<file path="src/rtl/multicycle_control_unit.sv">
// Multi-cycle control unit for the 16-bit processor.
// Sequences fetch / decode / execute / memory / writeback and drives the
// ALU operation code together with every datapath select and enable.
//
// Ports:
//   CLK, Reset        clock (rising edge), asynchronous active-high reset
//   input_Opcode      IR[15:12], sampled on the DECODE cycle
//   input_MemReady    memory completes the current access this cycle
//   input_Zero/Negative/Carry  ALU flags
//   output_ALUOp      4-bit ALU operation
//   output_ALUSrcA/B  ALU operand selects
//   output_PCWrite, output_PCSource   PC load enable and source select
//   output_IorD, output_MemRead, output_MemWrite   memory interface
//   output_IRWrite, output_RegWrite, output_MemToReg   register loads
//   output_CarryFlag  registered carry status
//   output_Halted     high while halted
module multicycle_control_unit #(
  parameter int PC_INCR = 2
) (
  input  logic       CLK,
  input  logic       Reset,
  input  logic [3:0] input_Opcode,
  input  logic       input_MemReady,
  input  logic       input_Zero,
  input  logic       input_Negative,
  input  logic       input_Carry,
  output logic [3:0] output_ALUOp,
  output logic       output_ALUSrcA,
  output logic [1:0] output_ALUSrcB,
  output logic       output_PCWrite,
  output logic [1:0] output_PCSource,
  output logic       output_IorD,
  output logic       output_MemRead,
  output logic       output_MemWrite,
  output logic       output_IRWrite,
  output logic       output_RegWrite,
  output logic       output_MemToReg,
  output logic       output_CarryFlag,
  output logic       output_Halted
);

  // The increment constant itself lives in the datapath (ALUSrcB=01);
  // this unit only assumes the 16-bit instruction width.
  if (PC_INCR != 2) begin : g_pc_incr_check
    $error("multicycle_control_unit assumes PC_INCR == 2");
  end

  typedef enum logic [3:0] {
    S_RESET    = 4'd0,
    S_FETCH    = 4'd1,
    S_DECODE   = 4'd2,
    S_EXEC_R   = 4'd3,
    S_EXEC_I   = 4'd4,
    S_ALU_WB   = 4'd5,
    S_MEM_ADDR = 4'd6,
    S_MEM_RD   = 4'd7,
    S_MEM_WB   = 4'd8,
    S_MEM_WR   = 4'd9,
    S_BRANCH   = 4'd10,
    S_JUMP     = 4'd11,
    S_HALT     = 4'd12
  } state_t;

  localparam logic [3:0] OP_ADDI = 4'h9;
  localparam logic [3:0] OP_LW   = 4'hA;
  localparam logic [3:0] OP_SW   = 4'hB;
  localparam logic [3:0] OP_BEQ  = 4'hC;
  localparam logic [3:0] OP_BLT  = 4'hD;
  localparam logic [3:0] OP_J    = 4'hE;

  state_t     state;
  logic [3:0] opcode;

  // State sequencing, opcode latch and carry status.
  always_ff @(posedge CLK or posedge Reset) begin
    if (Reset) begin
      state            <= S_RESET;
      opcode           <= 4'h0;
      output_CarryFlag <= 1'b0;
    end else begin
      case (state)
        S_RESET:  state <= S_FETCH;
        S_FETCH:  if (input_MemReady) state <= S_DECODE;
        S_DECODE: begin
          // The latch is not visible until the next cycle, so dispatch on
          // the live IR field here.
          opcode <= input_Opcode;
          if (input_Opcode <= 4'h8)                               state <= S_EXEC_R;
          else if (input_Opcode == OP_ADDI)                       state <= S_EXEC_I;
          else if (input_Opcode == OP_LW || input_Opcode == OP_SW) state <= S_MEM_ADDR;
          else if (input_Opcode == OP_BEQ || input_Opcode == OP_BLT) state <= S_BRANCH;
          else if (input_Opcode == OP_J)                          state <= S_JUMP;
          else                                                    state <= S_HALT;
        end
        S_EXEC_R: begin
          // Only add and sub produce a meaningful carry.
          if (opcode <= 4'h1) output_CarryFlag <= input_Carry;
          state <= S_ALU_WB;
        end
        S_EXEC_I: begin
          output_CarryFlag <= input_Carry;
          state <= S_ALU_WB;
        end
        S_ALU_WB:   state <= S_FETCH;
        S_MEM_ADDR: state <= (opcode == OP_LW) ? S_MEM_RD : S_MEM_WR;
        S_MEM_RD:   if (input_MemReady) state <= S_MEM_WB;
        S_MEM_WB:   state <= S_FETCH;
        S_MEM_WR:   if (input_MemReady) state <= S_FETCH;
        S_BRANCH:   state <= S_FETCH;
        S_JUMP:     state <= S_FETCH;
        S_HALT:     state <= S_HALT;
        default:    state <= S_RESET;
      endcase
    end
  end

  // Datapath controls decoded from state and latched opcode.
  always_comb begin
    output_ALUOp    = 4'h0;
    output_ALUSrcA  = 1'b0;
    output_ALUSrcB  = 2'b00;
    output_PCWrite  = 1'b0;
    output_PCSource = 2'b00;
    output_IorD     = 1'b0;
    output_MemRead  = 1'b0;
    output_MemWrite = 1'b0;
    output_IRWrite  = 1'b0;
    output_RegWrite = 1'b0;
    output_MemToReg = 1'b0;
    output_Halted   = 1'b0;
    case (state)
      S_FETCH: begin
        output_MemRead = 1'b1;
        output_ALUSrcB = 2'b01;
        // PC+2 and the IR load commit only when the fetch completes.
        output_PCWrite = input_MemReady;
        output_IRWrite = input_MemReady;
      end
      S_DECODE: output_ALUSrcB = 2'b11;
      S_EXEC_R: begin
        output_ALUSrcA = 1'b1;
        output_ALUOp   = opcode;
      end
      S_EXEC_I, S_MEM_ADDR: begin
        output_ALUSrcA = 1'b1;
        output_ALUSrcB = 2'b10;
      end
      S_ALU_WB: output_RegWrite = 1'b1;
      S_MEM_RD: begin
        output_MemRead = 1'b1;
        output_IorD    = 1'b1;
      end
      S_MEM_WB: begin
        output_RegWrite = 1'b1;
        output_MemToReg = 1'b1;
      end
      S_MEM_WR: begin
        output_MemWrite = 1'b1;
        output_IorD     = 1'b1;
      end
      S_BRANCH: begin
        output_ALUSrcA  = 1'b1;
        output_ALUOp    = 4'h1;
        output_PCSource = 2'b01;
        output_PCWrite  = (opcode == OP_BEQ) ? input_Zero : input_Negative;
      end
      S_JUMP: begin
        output_PCWrite  = 1'b1;
        output_PCSource = 2'b10;
      end
      S_HALT:  output_Halted = 1'b1;
      default: ;
    endcase
  end

endmodule
</file>
<file path="config.mk">
export PLATFORM = asap7
export DESIGN_NAME = multicycle_control_unit
export DESIGN_NICKNAME = d
export VERILOG_FILES = /design/src/rtl/multicycle_control_unit.sv
export SDC_FILE = /design/constraint.sdc
export NUM_CORES = 1
export LEC_CHECK = 0
export BUFFER_PORTS_ARGS = -buffer_cell BUFx4_ASAP7_75t_R
export CORE_UTILIZATION = 40
export CORNER = BC
export CTS_CLUSTER_DIAMETER = 8
export CTS_CLUSTER_SIZE = 30
export DETAILED_ROUTE_END_ITERATION = 16
export SLEW_MARGIN = 25
export SYNTH_ARGS = -nofsm -noshare
export SYNTH_HDL_FRONTEND = slang
export SYNTH_SLANG_ARGS = --single-unit
</file>
<file path="constraint.sdc">
# times in ps, capacitances in fF
create_clock -name CLK -period 180 [get_ports CLK]
set_input_delay 36 -clock CLK [delete_from_list [all_inputs] [get_ports CLK]]
set_output_delay 36 -clock CLK [all_outputs]
set_load 5 [all_outputs]
</file>
==> results of run 1 <==
[flip-flops by register name (all words and copies together), names as in the netlist]
| name | cells |
|---|---|
| opcode | 4 |
| output_CarryFlag | 1 |
| state | 4 |
[what timing repair did]
item / 4_1_cts / 5_1_grt
setup endpoints to repair: 18 / 22
pin swaps: 15 / 6
gates cloned: 1 / 0
setup buffers: 11 / 3
gates resized for setup: 42 / 5
[placed cells by master, fill, tap and decap left out, types with 2 or more instances in the layout]
cell / n
NAND2x1: 6
AOI21x1: 3
OR3x1: 2
INVx2: 2
AND3x1: 15
AND4x2: 2
AND2x4: 4
AO21x1: 4
DFFASRHQNx1: 9
BUFx4f: 2
BUFx2: 4
BUFx4: 11
INVx1: 8
BUFx6f: 25
OR4x1: 5
OR3x4: 2
OA31x2: 2
BUFx3: 27
TIEHIx1: 9
XNOR2x2: 2
OA21x2: 6
XOR2x2: 2
OA211x2: 2
AND2x2: 8
AO32x1: 2
[path summary, 6_finish.rpt]
check                            startpoint  cells after the start                to  slack [ps]
max reg2reg                        state[1]                      6          state[3]          -2
max                                state[2]                      5    output_PCWrite         -29
min in group CLK                input_Carry                      2  output_CarryFlag          24
max in group asynchronous             Reset                      2  output_CarryFlag         147
min                                   Reset                      2         opcode[3]          21
min reg2reg                output_CarryFlag                      2  output_CarryFlag          52
[per-stage QoR]
stage          instances  setup slack [ps]  power (mW)  cell area (sq um)
3_3_place_gp         203           -0.0535       0.983               19.5
3_5_place_dp         203            -0.407       0.986               19.5
5_1_grt              222             -33.7        1.30               22.6
6_report             222             -28.8        1.27               22.6
2_1_floorplan        116             0.638       0.731               13.9
4_1_cts              219             -28.0        1.24               22.2
[metal layers]
layer / routed length (um) / share of wire
M6: 0 / 0
M5: 14 / 0.041
M3: 167 / 0.49
M7: 0 / 0
M4: 28 / 0.083
M2: 127 / 0.38
[cell type report]
type	instances	area share
multi-input cells	80	0.400
repair buffers	66	0.329
flip-flops and latches	9	0.151
well taps	42	0.0542
inverters	12	0.0284
clock buffers	4	0.0200
tie cells	9	0.0174
[cells by family (layout without fill, tap and decap cells)]
logic type	count (synthesis)	in the layout	synth area share
DFF	9	9	0.256
other	1	9	0.00328
adders and majority gates	1	1	0.00985
xor gates and xnor gates	4	4	0.0481
buffers and inverters	18	82	0.0996
and+or+nand+nor	52	52	0.362
AOI/OAI and AO/OA	23	23	0.221
[worst max-delay path: stages (launching register included)]
cell	delay, ps
DFFASRHQNx1	43
BUFx6f	19
AND2x4	18
AND3x4	19
AO221x2	26
BUFx6f	14
[power breakdown]
group          switching, mW  leakage, nW  total (mW)  internal [mW]
combinational          0.438         15.0        1.02          0.579
sequential            0.0320         1.05       0.159          0.127
clock                 0.0298        0.359      0.0893         0.0595
==> qor.txt, run 1 <==
Final Core Density = 0.696
clock buffer depth = 2
Starting Density = 0.411
Setup Viol. Count Final = 18
final worst path period share = 1.16
core region area = 32.5 sq um
Die W = 7.77 um
ant diodes = 0
Critical Path AT = 173 ps
vias in the first global route = 1253
via count = 1287
number of max-cap violations = 0
relative slew slack = 0.823
Clk Latency, worst-skew pair = 30 ps
M2 usage = 0.162
Synth top area share = 0.256
# fillers = 181
Fin Clk Skew = 1.66 ps
M3 Use GR = 0.150
synth warn = 1
status = finished, violations left
GR Util M4 = 0.0238
Yosys top cell by area = DFFASRHQNx1
CTS tree = built
Worst-Margin Slew = 56.6 ps
placer congestion estimate = 0.482
Detailed Route WL = 338 um
Hold-fix buffers, CTS = 0
row count = 21
Routed Antenna Nets = 0
Clock Pin Slew Worst Setup and Hold Paths = 15 ps
Syn-to-layout area delta = 69.6%
fmax = 4.79 GHz
startpoint types = flip-flop
Worst VDD drop = 0.0312 V
H-tree depth = 1
global-route wire length before repair = 563 um
post-layout min period = 209 ps
failing checks = negative setup slack
clock sink count = 9
Final Net Count = 191
# IOs = 28
Mapped Area = 13.3 sq um
# DRC = 0
Crit Path Class = reg2out
P_leak = 16.4 nW
global route total overflow = 0
pwr dens = 56000 nW/um^2
setup TNS = -346 ps
largest cells by area after synthesis = DFFASRHQNx1 (26%), AND3x1 (11%), AND2x2 (7.9%)
Critical Path RT = 144 ps
Inserted Clock Buffers = 3
DR WL/cell = 1.52 um
synthesized area per cell = 0.123 sq um
Netlist cell types = 34
Hold WC Path Type = in2async
largest net degree at the start of global routing = 16
commonest cells in the netlist = AND3x1 (17), AND2x2 (12), DFFASRHQNx1 (9)
CP Max Fanout = 15
Synth Register Bits = 9
Port Buf Inserts = 27
1st-pass router iterations = 2
hpwl dp = 256 um
Final WS setup = -28.8 ps
top-count cell post-synth = AND3x1
multi-input logic area = 9.04 sq um
asr flop ratio synth = 1.00
Post-Syn Instances = 108
Synth Flop Type = DFFASRHQNx1
CTS Root Cell = BUFx2
hold slack = 21.4 ps
Die Y-Extent = 7.77 um
Total GRT Usage = 0.0747
layer with the highest usage = M2
Sequential Area = 3.41 sq um
Final Max Tran Viols = 0
RSZ-0062 raised after global routing = true
final hold vios = 0
vias per cell = 5.80
first-iteration detailed-routing DRC count = 30
die area = 60.4 sq um
sequential fraction of the synthesis area = 0.256
CP Capture Type = primary output
share of cells above drive strength 1 = 0.633
No activity file was read; power rests on OpenSTA's default activity.
==> run 2, diff against run 1 <==
--- a/config.mk
+++ b/config.mk
@@ -11,6 +11,7 @@
 export CTS_CLUSTER_DIAMETER = 8
 export CTS_CLUSTER_SIZE = 30
 export DETAILED_ROUTE_END_ITERATION = 16
+export SETUP_SLACK_MARGIN = 20.0
 export SLEW_MARGIN = 25
 export SYNTH_ARGS = -nofsm -noshare
 export SYNTH_HDL_FRONTEND = slang
==> qor.txt, run 2 (same netlist as run 1, synthesis figures left out) <==
clock buffer depth = 2 (unchanged)
global route total overflow = 0 (unchanged)
Clock Pin Slew Worst Setup and Hold Paths = 13 ps (was 15 ps)
Hold-fix buffers, CTS = 0 (unchanged)
Power, Total = 1.28 mW (was 1.27 mW)
internal reg-to-reg setup slack = -16 ps (was -2 ps)
CTS Root Cell = BUFx2 (unchanged)
vias per cell = 5.87 (was 5.80)
CP max stage delay = 53 ps (was 43 ps)
Final WS setup = -29.3 ps (was -28.8 ps)
first-iteration detailed-routing DRC count = 28 (was 30)
setup TNS = -350 ps (was -346 ps)
Worst VDD drop = 0.0298 V (was 0.0312 V)
DR WL/cell = 1.50 um (was 1.52 um)
most frequent cells in the layout = BUFx3 (33), BUFx6f (25), AND3x1 (13) (was BUFx3 (27), BUFx6f (25), AND3x1 (15))
# DRC = 0 (unchanged)
most common cell after layout, fill and taps aside = BUFx3 (unchanged)
hpwl dp = 263 um (was 256 um)
1st-pass router iterations = 2 (unchanged)
status = finished, violations left (unchanged)
dpl cells = 208 (was 203)
die area = 60.4 sq um (unchanged)
Starting Density = 0.411 (unchanged)
P_leak = 17.3 nW (was 16.4 nW)
Area after DPL = 20.3 sq um (was 19.5 sq um)
post-route design area = 23.4 sq um (was 22.6 sq um)
Finished Layout Cells = 228 (was 222)
Total GRT Usage = 0.0741 (was 0.0747)
final worst path period share = 1.16 (about the same)
Clk Latency, worst-skew pair = 28 ps (was 30 ps)
Fin Clk Skew = 1.43 ps (was 1.66 ps)
RSZ-0062 raised after global routing = true (unchanged)
biggest regs = opcode (4), state (4), output_CarryFlag (1) (unchanged)
Worst-Margin Slew = 57.2 ps (was 56.6 ps)
# fillers = 181 (unchanged)
via count = 1339 (was 1287)
core region area = 32.5 sq um (unchanged)
share of cells above drive strength 1 = 0.656 (was 0.633)
fmax = 4.78 GHz (was 4.79 GHz)
largest net degree at the start of global routing = 10 (was 16)
Final Core Density = 0.721 (was 0.696)
number of max-cap violations = 0 (unchanged)
vias in the first global route = 1284 (was 1253)
Critical Path RT = 144 ps (about the same)
Hold WC Path Type = in2async (unchanged)
CTS tree = built (unchanged)
CP Capture Type = primary output (unchanged)
Syn-to-layout area delta = 75.7% (was 69.6%)
final hold vios = 0 (unchanged)
Die W = 7.77 um (unchanged)
Routed Antenna Nets = 0 (unchanged)
Buf+Inv Stages, Crit Path = 3 (was 2)
# IOs = 28 (unchanged)
failing checks = negative setup slack (unchanged)
Final Net Count = 197 (was 191)
global-route wire length before repair = 575 um (was 563 um)
ant diodes = 0 (unchanged)
hold slack = 23.8 ps (was 21.4 ps)
clock sink count = 9 (unchanged)
Critical Path AT = 173 ps (about the same)
row count = 21 (unchanged)
post-layout min period = 209 ps (about the same)
H-tree depth = 1 (unchanged)
Crit Path Class = reg2out (unchanged)
Detailed Route WL = 341 um (was 338 um)
Setup Viol. Count Final = 23 (was 18)
Die Y-Extent = 7.77 um (unchanged)
relative slew slack = 0.821 (was 0.823)
Worst path top cell family by delay = flip-flops (unchanged)
critical path, cell by cell = BUFx3 > INVx3 > OR3x4 > AOI21x1 > BUFx6f (was BUFx6f > AND2x4 > AND3x4 > AO221x2 > BUFx6f)
Inserted Clock Buffers = 3 (unchanged)
Critical Path Slowest Stage Cell = DFFASRHQNx1 (unchanged)
Final Max Tran Viols = 0 (unchanged)
placer congestion estimate = 0.485 (was 0.482)
Port Buf Inserts = 27 (unchanged)
startpoint types = flip-flop (unchanged)
pwr dens = 54800 nW/um^2 (was 56000 nW/um^2)
Post-Place Setup Slack = -3.89 ps (was -0.407 ps)
CP Max Fanout = 5 (was 15)
## run 2: cell count changes in the layout (fill, tap and decap cells not counted), moves of 2 or more
| cell | change |
|---|---|
| AND2x4 | +4 |
| AND3x4 | +2 |
| AND2x2 | -4 |
| AND3x1 | -2 |
| BUFx3 | +6 |
## run 2: report_power, final
group / switching, mW / internal, mW
logic: 0.449 / 0.617
clock network: 0.0256 / 0.0294
registers: 0.0349 / 0.127
total: 0.510 / 0.773
## run 2: area by class of cell
| type | count | area [sq um] | area share |
|---|---|---|---|
| Multi-Input combinational cell | 80 | 9.46 | 0.404 |
| Timing Repair Buffer | 72 | 7.99 | 0.341 |
| Sequential cell | 9 | 3.41 | 0.146 |
| Tap cell | 42 | 1.22 | 0.0523 |
| Inverter | 12 | 0.642 | 0.0274 |
| Tie cell | 9 | 0.394 | 0.0168 |
| Clock buffer | 4 | 0.292 | 0.0125 |
## run 2: worst paths after layout
path | startpoint | to | cells after the start
worst min register to register | output_CarryFlag | output_CarryFlag | 2
worst max register to register | state[3] | state[3] | 7
max in group asynchronous | Reset | state[2] | 2
worst min-delay path | Reset | output_CarryFlag | 2
worst max-delay path | state[3] | output_IorD | 5
min in group CLK | input_Carry | output_CarryFlag | 2
## run 2: repair_timing
item	CTS	global route
setup buffers	11	5
pin swaps	14	17
resized for setup	41	5
endpoints found under the setup margin	26	26
## run 2: metal layers
metal	vias to the layer above	track usage	part of all wire	routed length [um]
M1	532	-	-	-
M2	713	0.162	0.37	127
M3	78	0.156	0.49	166
M4	16	0.0203	0.097	33
M5	0	0.0218	0.041	14
M6	0	0	0	0
M7	-	0	0	0
==> run 3, diff against run 2 <==
==> constraint.sdc (replaced) <==
# times in ps, capacitances in fF
create_clock -name CLK -period 270 [get_ports CLK]
set_input_delay 54 -clock CLK [delete_from_list [all_inputs] [get_ports CLK]]
set_output_delay 54 -clock CLK [all_outputs]
set_load 5 [all_outputs]
==> qor.txt, run 3 (same netlist as run 1, synthesis figures left out) <==
Final Net Count = 165 (was 197)
Syn-to-layout area delta = 40.6% (was 75.7%)
fmax = 4.22 GHz
pwr dens = 35600 nW/um^2 (was 54800 nW/um^2)
# fillers = 199 (was 181)
biggest regs = opcode (4), state (4), output_CarryFlag (1) (unchanged)
Crit Path Class = reg2out (unchanged)
Total GRT Usage = 0.0654 (was 0.0741)
hold slack = 40.1 ps (was 23.8 ps)
sequential share of power = 0.162 (was 0.126)
P_leak = 12.0 nW (was 17.3 nW)
number of max-cap violations = 0 (unchanged)
Fin Clk Skew = 1.96 ps (was 1.43 ps)
Worst path top cell family by delay = flip-flops (unchanged)
core region area = 32.5 sq um (unchanged)
Critical Path RT = 216 ps (was 144 ps)
row count = 21 (unchanged)
Hold-fix buffers, CTS = 0 (unchanged)
CP Max Fanout = 5 (unchanged)
DR WL/cell = 1.57 um (was 1.50 um)
# IOs = 28 (unchanged)
Clock Pin Slew Worst Setup and Hold Paths = 16 ps (was 13 ps)
clock sink count = 9 (unchanged)
# DRC = 0 (unchanged)
M4 WL = 22 um (was 33 um)
M3 Wirelength = 143 um (was 166 um)
Clk Latency, worst-skew pair = 30 ps (was 28 ps)
startpoint types = flip-flop (unchanged)
Hold WC Path Type = in2async (unchanged)
hpwl dp = 232 um (was 263 um)
Setup Viol. Count Final = 0 (was 23)
clock group share of total power = 0.091 (was 0.043)
final hold vios = 0 (unchanged)
via count = 1131 (was 1339)
setup TNS = 0 ps (was -350 ps)
critical path, cell by cell = INVx1 > OR4x1 > AO21x1 > AO221x1 > BUFx4 (was BUFx3 > INVx3 > OR3x4 > AOI21x1 > BUFx6f)
Die W = 7.77 um (unchanged)
Worst-Margin Slew = 61.9 ps (was 57.2 ps)
Detailed Route WL = 308 um (was 341 um)
CTS tree = built (unchanged)
placer congestion estimate = 0.474 (was 0.485)
CP Capture Type = primary output (unchanged)
CTS Root Cell = BUFx2 (unchanged)
most common cell after layout, fill and taps aside = BUFx4 (was BUFx3)
share of cells above drive strength 1 = 0.539 (was 0.656)
Post-Place Setup Slack = 48.6 ps (was -3.89 ps)
die area = 60.4 sq um (unchanged)
Critical Path Slowest Stage Cell = DFFASRHQNx1 (unchanged)
Switching Fraction = 0.434 (was 0.397)
clock buffer depth = 2 (unchanged)
Pint = 377 uW (was 773 uW)
Worst VDD drop = 0.0174 V (was 0.0298 V)
M2 Wirelength = 129 um (was 127 um)
Starting Density = 0.411 (unchanged)
RSZ-0062 raised after global routing = false (was true)
Critical Path AT = 183 ps (was 173 ps)
multi-input logic area = 8.54 sq um (was 9.46 sq um)
status = complete, no violations (was finished, violations left)
Final WS setup = 33.0 ps (was -29.3 ps)
Buf+Inv Stages, Crit Path = 2 (was 3)
vias in the first global route = 1102 (was 1284)
final worst path period share = 0.878
CP max stage delay = 54 ps (was 53 ps)
Routed Antenna Nets = 0 (unchanged)
Inserted Clock Buffers = 3 (unchanged)
global-route wire length before repair = 501 um (was 575 um)
1st-pass router iterations = 2 (unchanged)
Die Y-Extent = 7.77 um (unchanged)
sw power = 289 uW (was 510 uW)
Port Buf Inserts = 27 (unchanged)
global route total overflow = 0 (unchanged)
combinational group share of total power = 0.747 (was 0.831)
relative slew slack = 0.807 (was 0.821)
Sequential Area = 3.41 sq um (unchanged)
vias per cell = 5.77 (was 5.87)
largest net degree at the start of global routing = 12 (was 10)
Final Max Tran Viols = 0 (unchanged)
ant diodes = 0 (unchanged)
most frequent cells in the layout = BUFx4 (27), AND3x1 (17), AND2x2 (12) (was BUFx3 (33), BUFx6f (25), AND3x1 (13))
H-tree depth = 1 (unchanged)
post-layout min period = 237 ps
first-iteration detailed-routing DRC count = 12 (was 28)
==> run 3: layer usage <==
metal | vias up | part of all wire | global-route usage
M1 | 468 | - | -
M2 | 594 | 0.42 | 0.150
M3 | 54 | 0.46 | 0.128
M4 | 15 | 0.071 | 0.0126
M5 | 0 | 0.042 | 0.0291
M6 | 0 | 0 | 0
M7 | - | 0 | 0
==> run 3: final timing paths <==
path,end,cells after the start,start,slack (ps)
min in group CLK,output_CarryFlag,2,input_Carry,42
min,output_CarryFlag,2,Reset,40
max in group asynchronous,state[3],2,Reset,217
max reg2reg,opcode[1],6,state[1],91
max,output_PCWrite,5,opcode[1],33
min reg2reg,output_CarryFlag,2,output_CarryFlag,54
==> run 3: stage by stage <==
stage                     total power, mW  cell area, sq um  instances   util
final                               0.667              18.7        196  0.577
after global routing                0.687              18.7        196  0.577
after CTS                           0.664              18.6        195  0.573
after detailed placement            0.568              17.3        183  0.534
after global placement              0.566              17.3        183  0.534
after floorplan                     0.479              13.7        116      -
==> run 3: cell type report <==
cell class                      count  area share
Sequential cell                     9       0.182
Tie cell                            9      0.0210
Inverter                           12      0.0342
Multi-Input combinational cell     80       0.456
Timing Repair Buffer               40       0.217
Tap cell                           42      0.0654
Clock buffer                        4      0.0241
==> run 3: power groups by stage <==
| stage | combinational, mW | sequential (mW) | clock [mW] |
|---|---|---|---|
| floorplan | 0.369 | 0.110 | 0 |
| global placement | 0.428 | 0.139 | 0 |
| detailed placement | 0.428 | 0.139 | 0 |
| CTS | 0.488 | 0.114 | 0.0615 |
| global route | 0.515 | 0.109 | 0.0634 |
| finish | 0.498 | 0.108 | 0.0607 |
==> run 3: timing repair <==
| action | in CTS | in global routing |
|---|---|---|
| endpoints found under the setup margin | 6 | 2 |
| resized for setup | 0 | 0 |
| setup buffers | 8 | 1 |
| gates cloned | 0 | 0 |
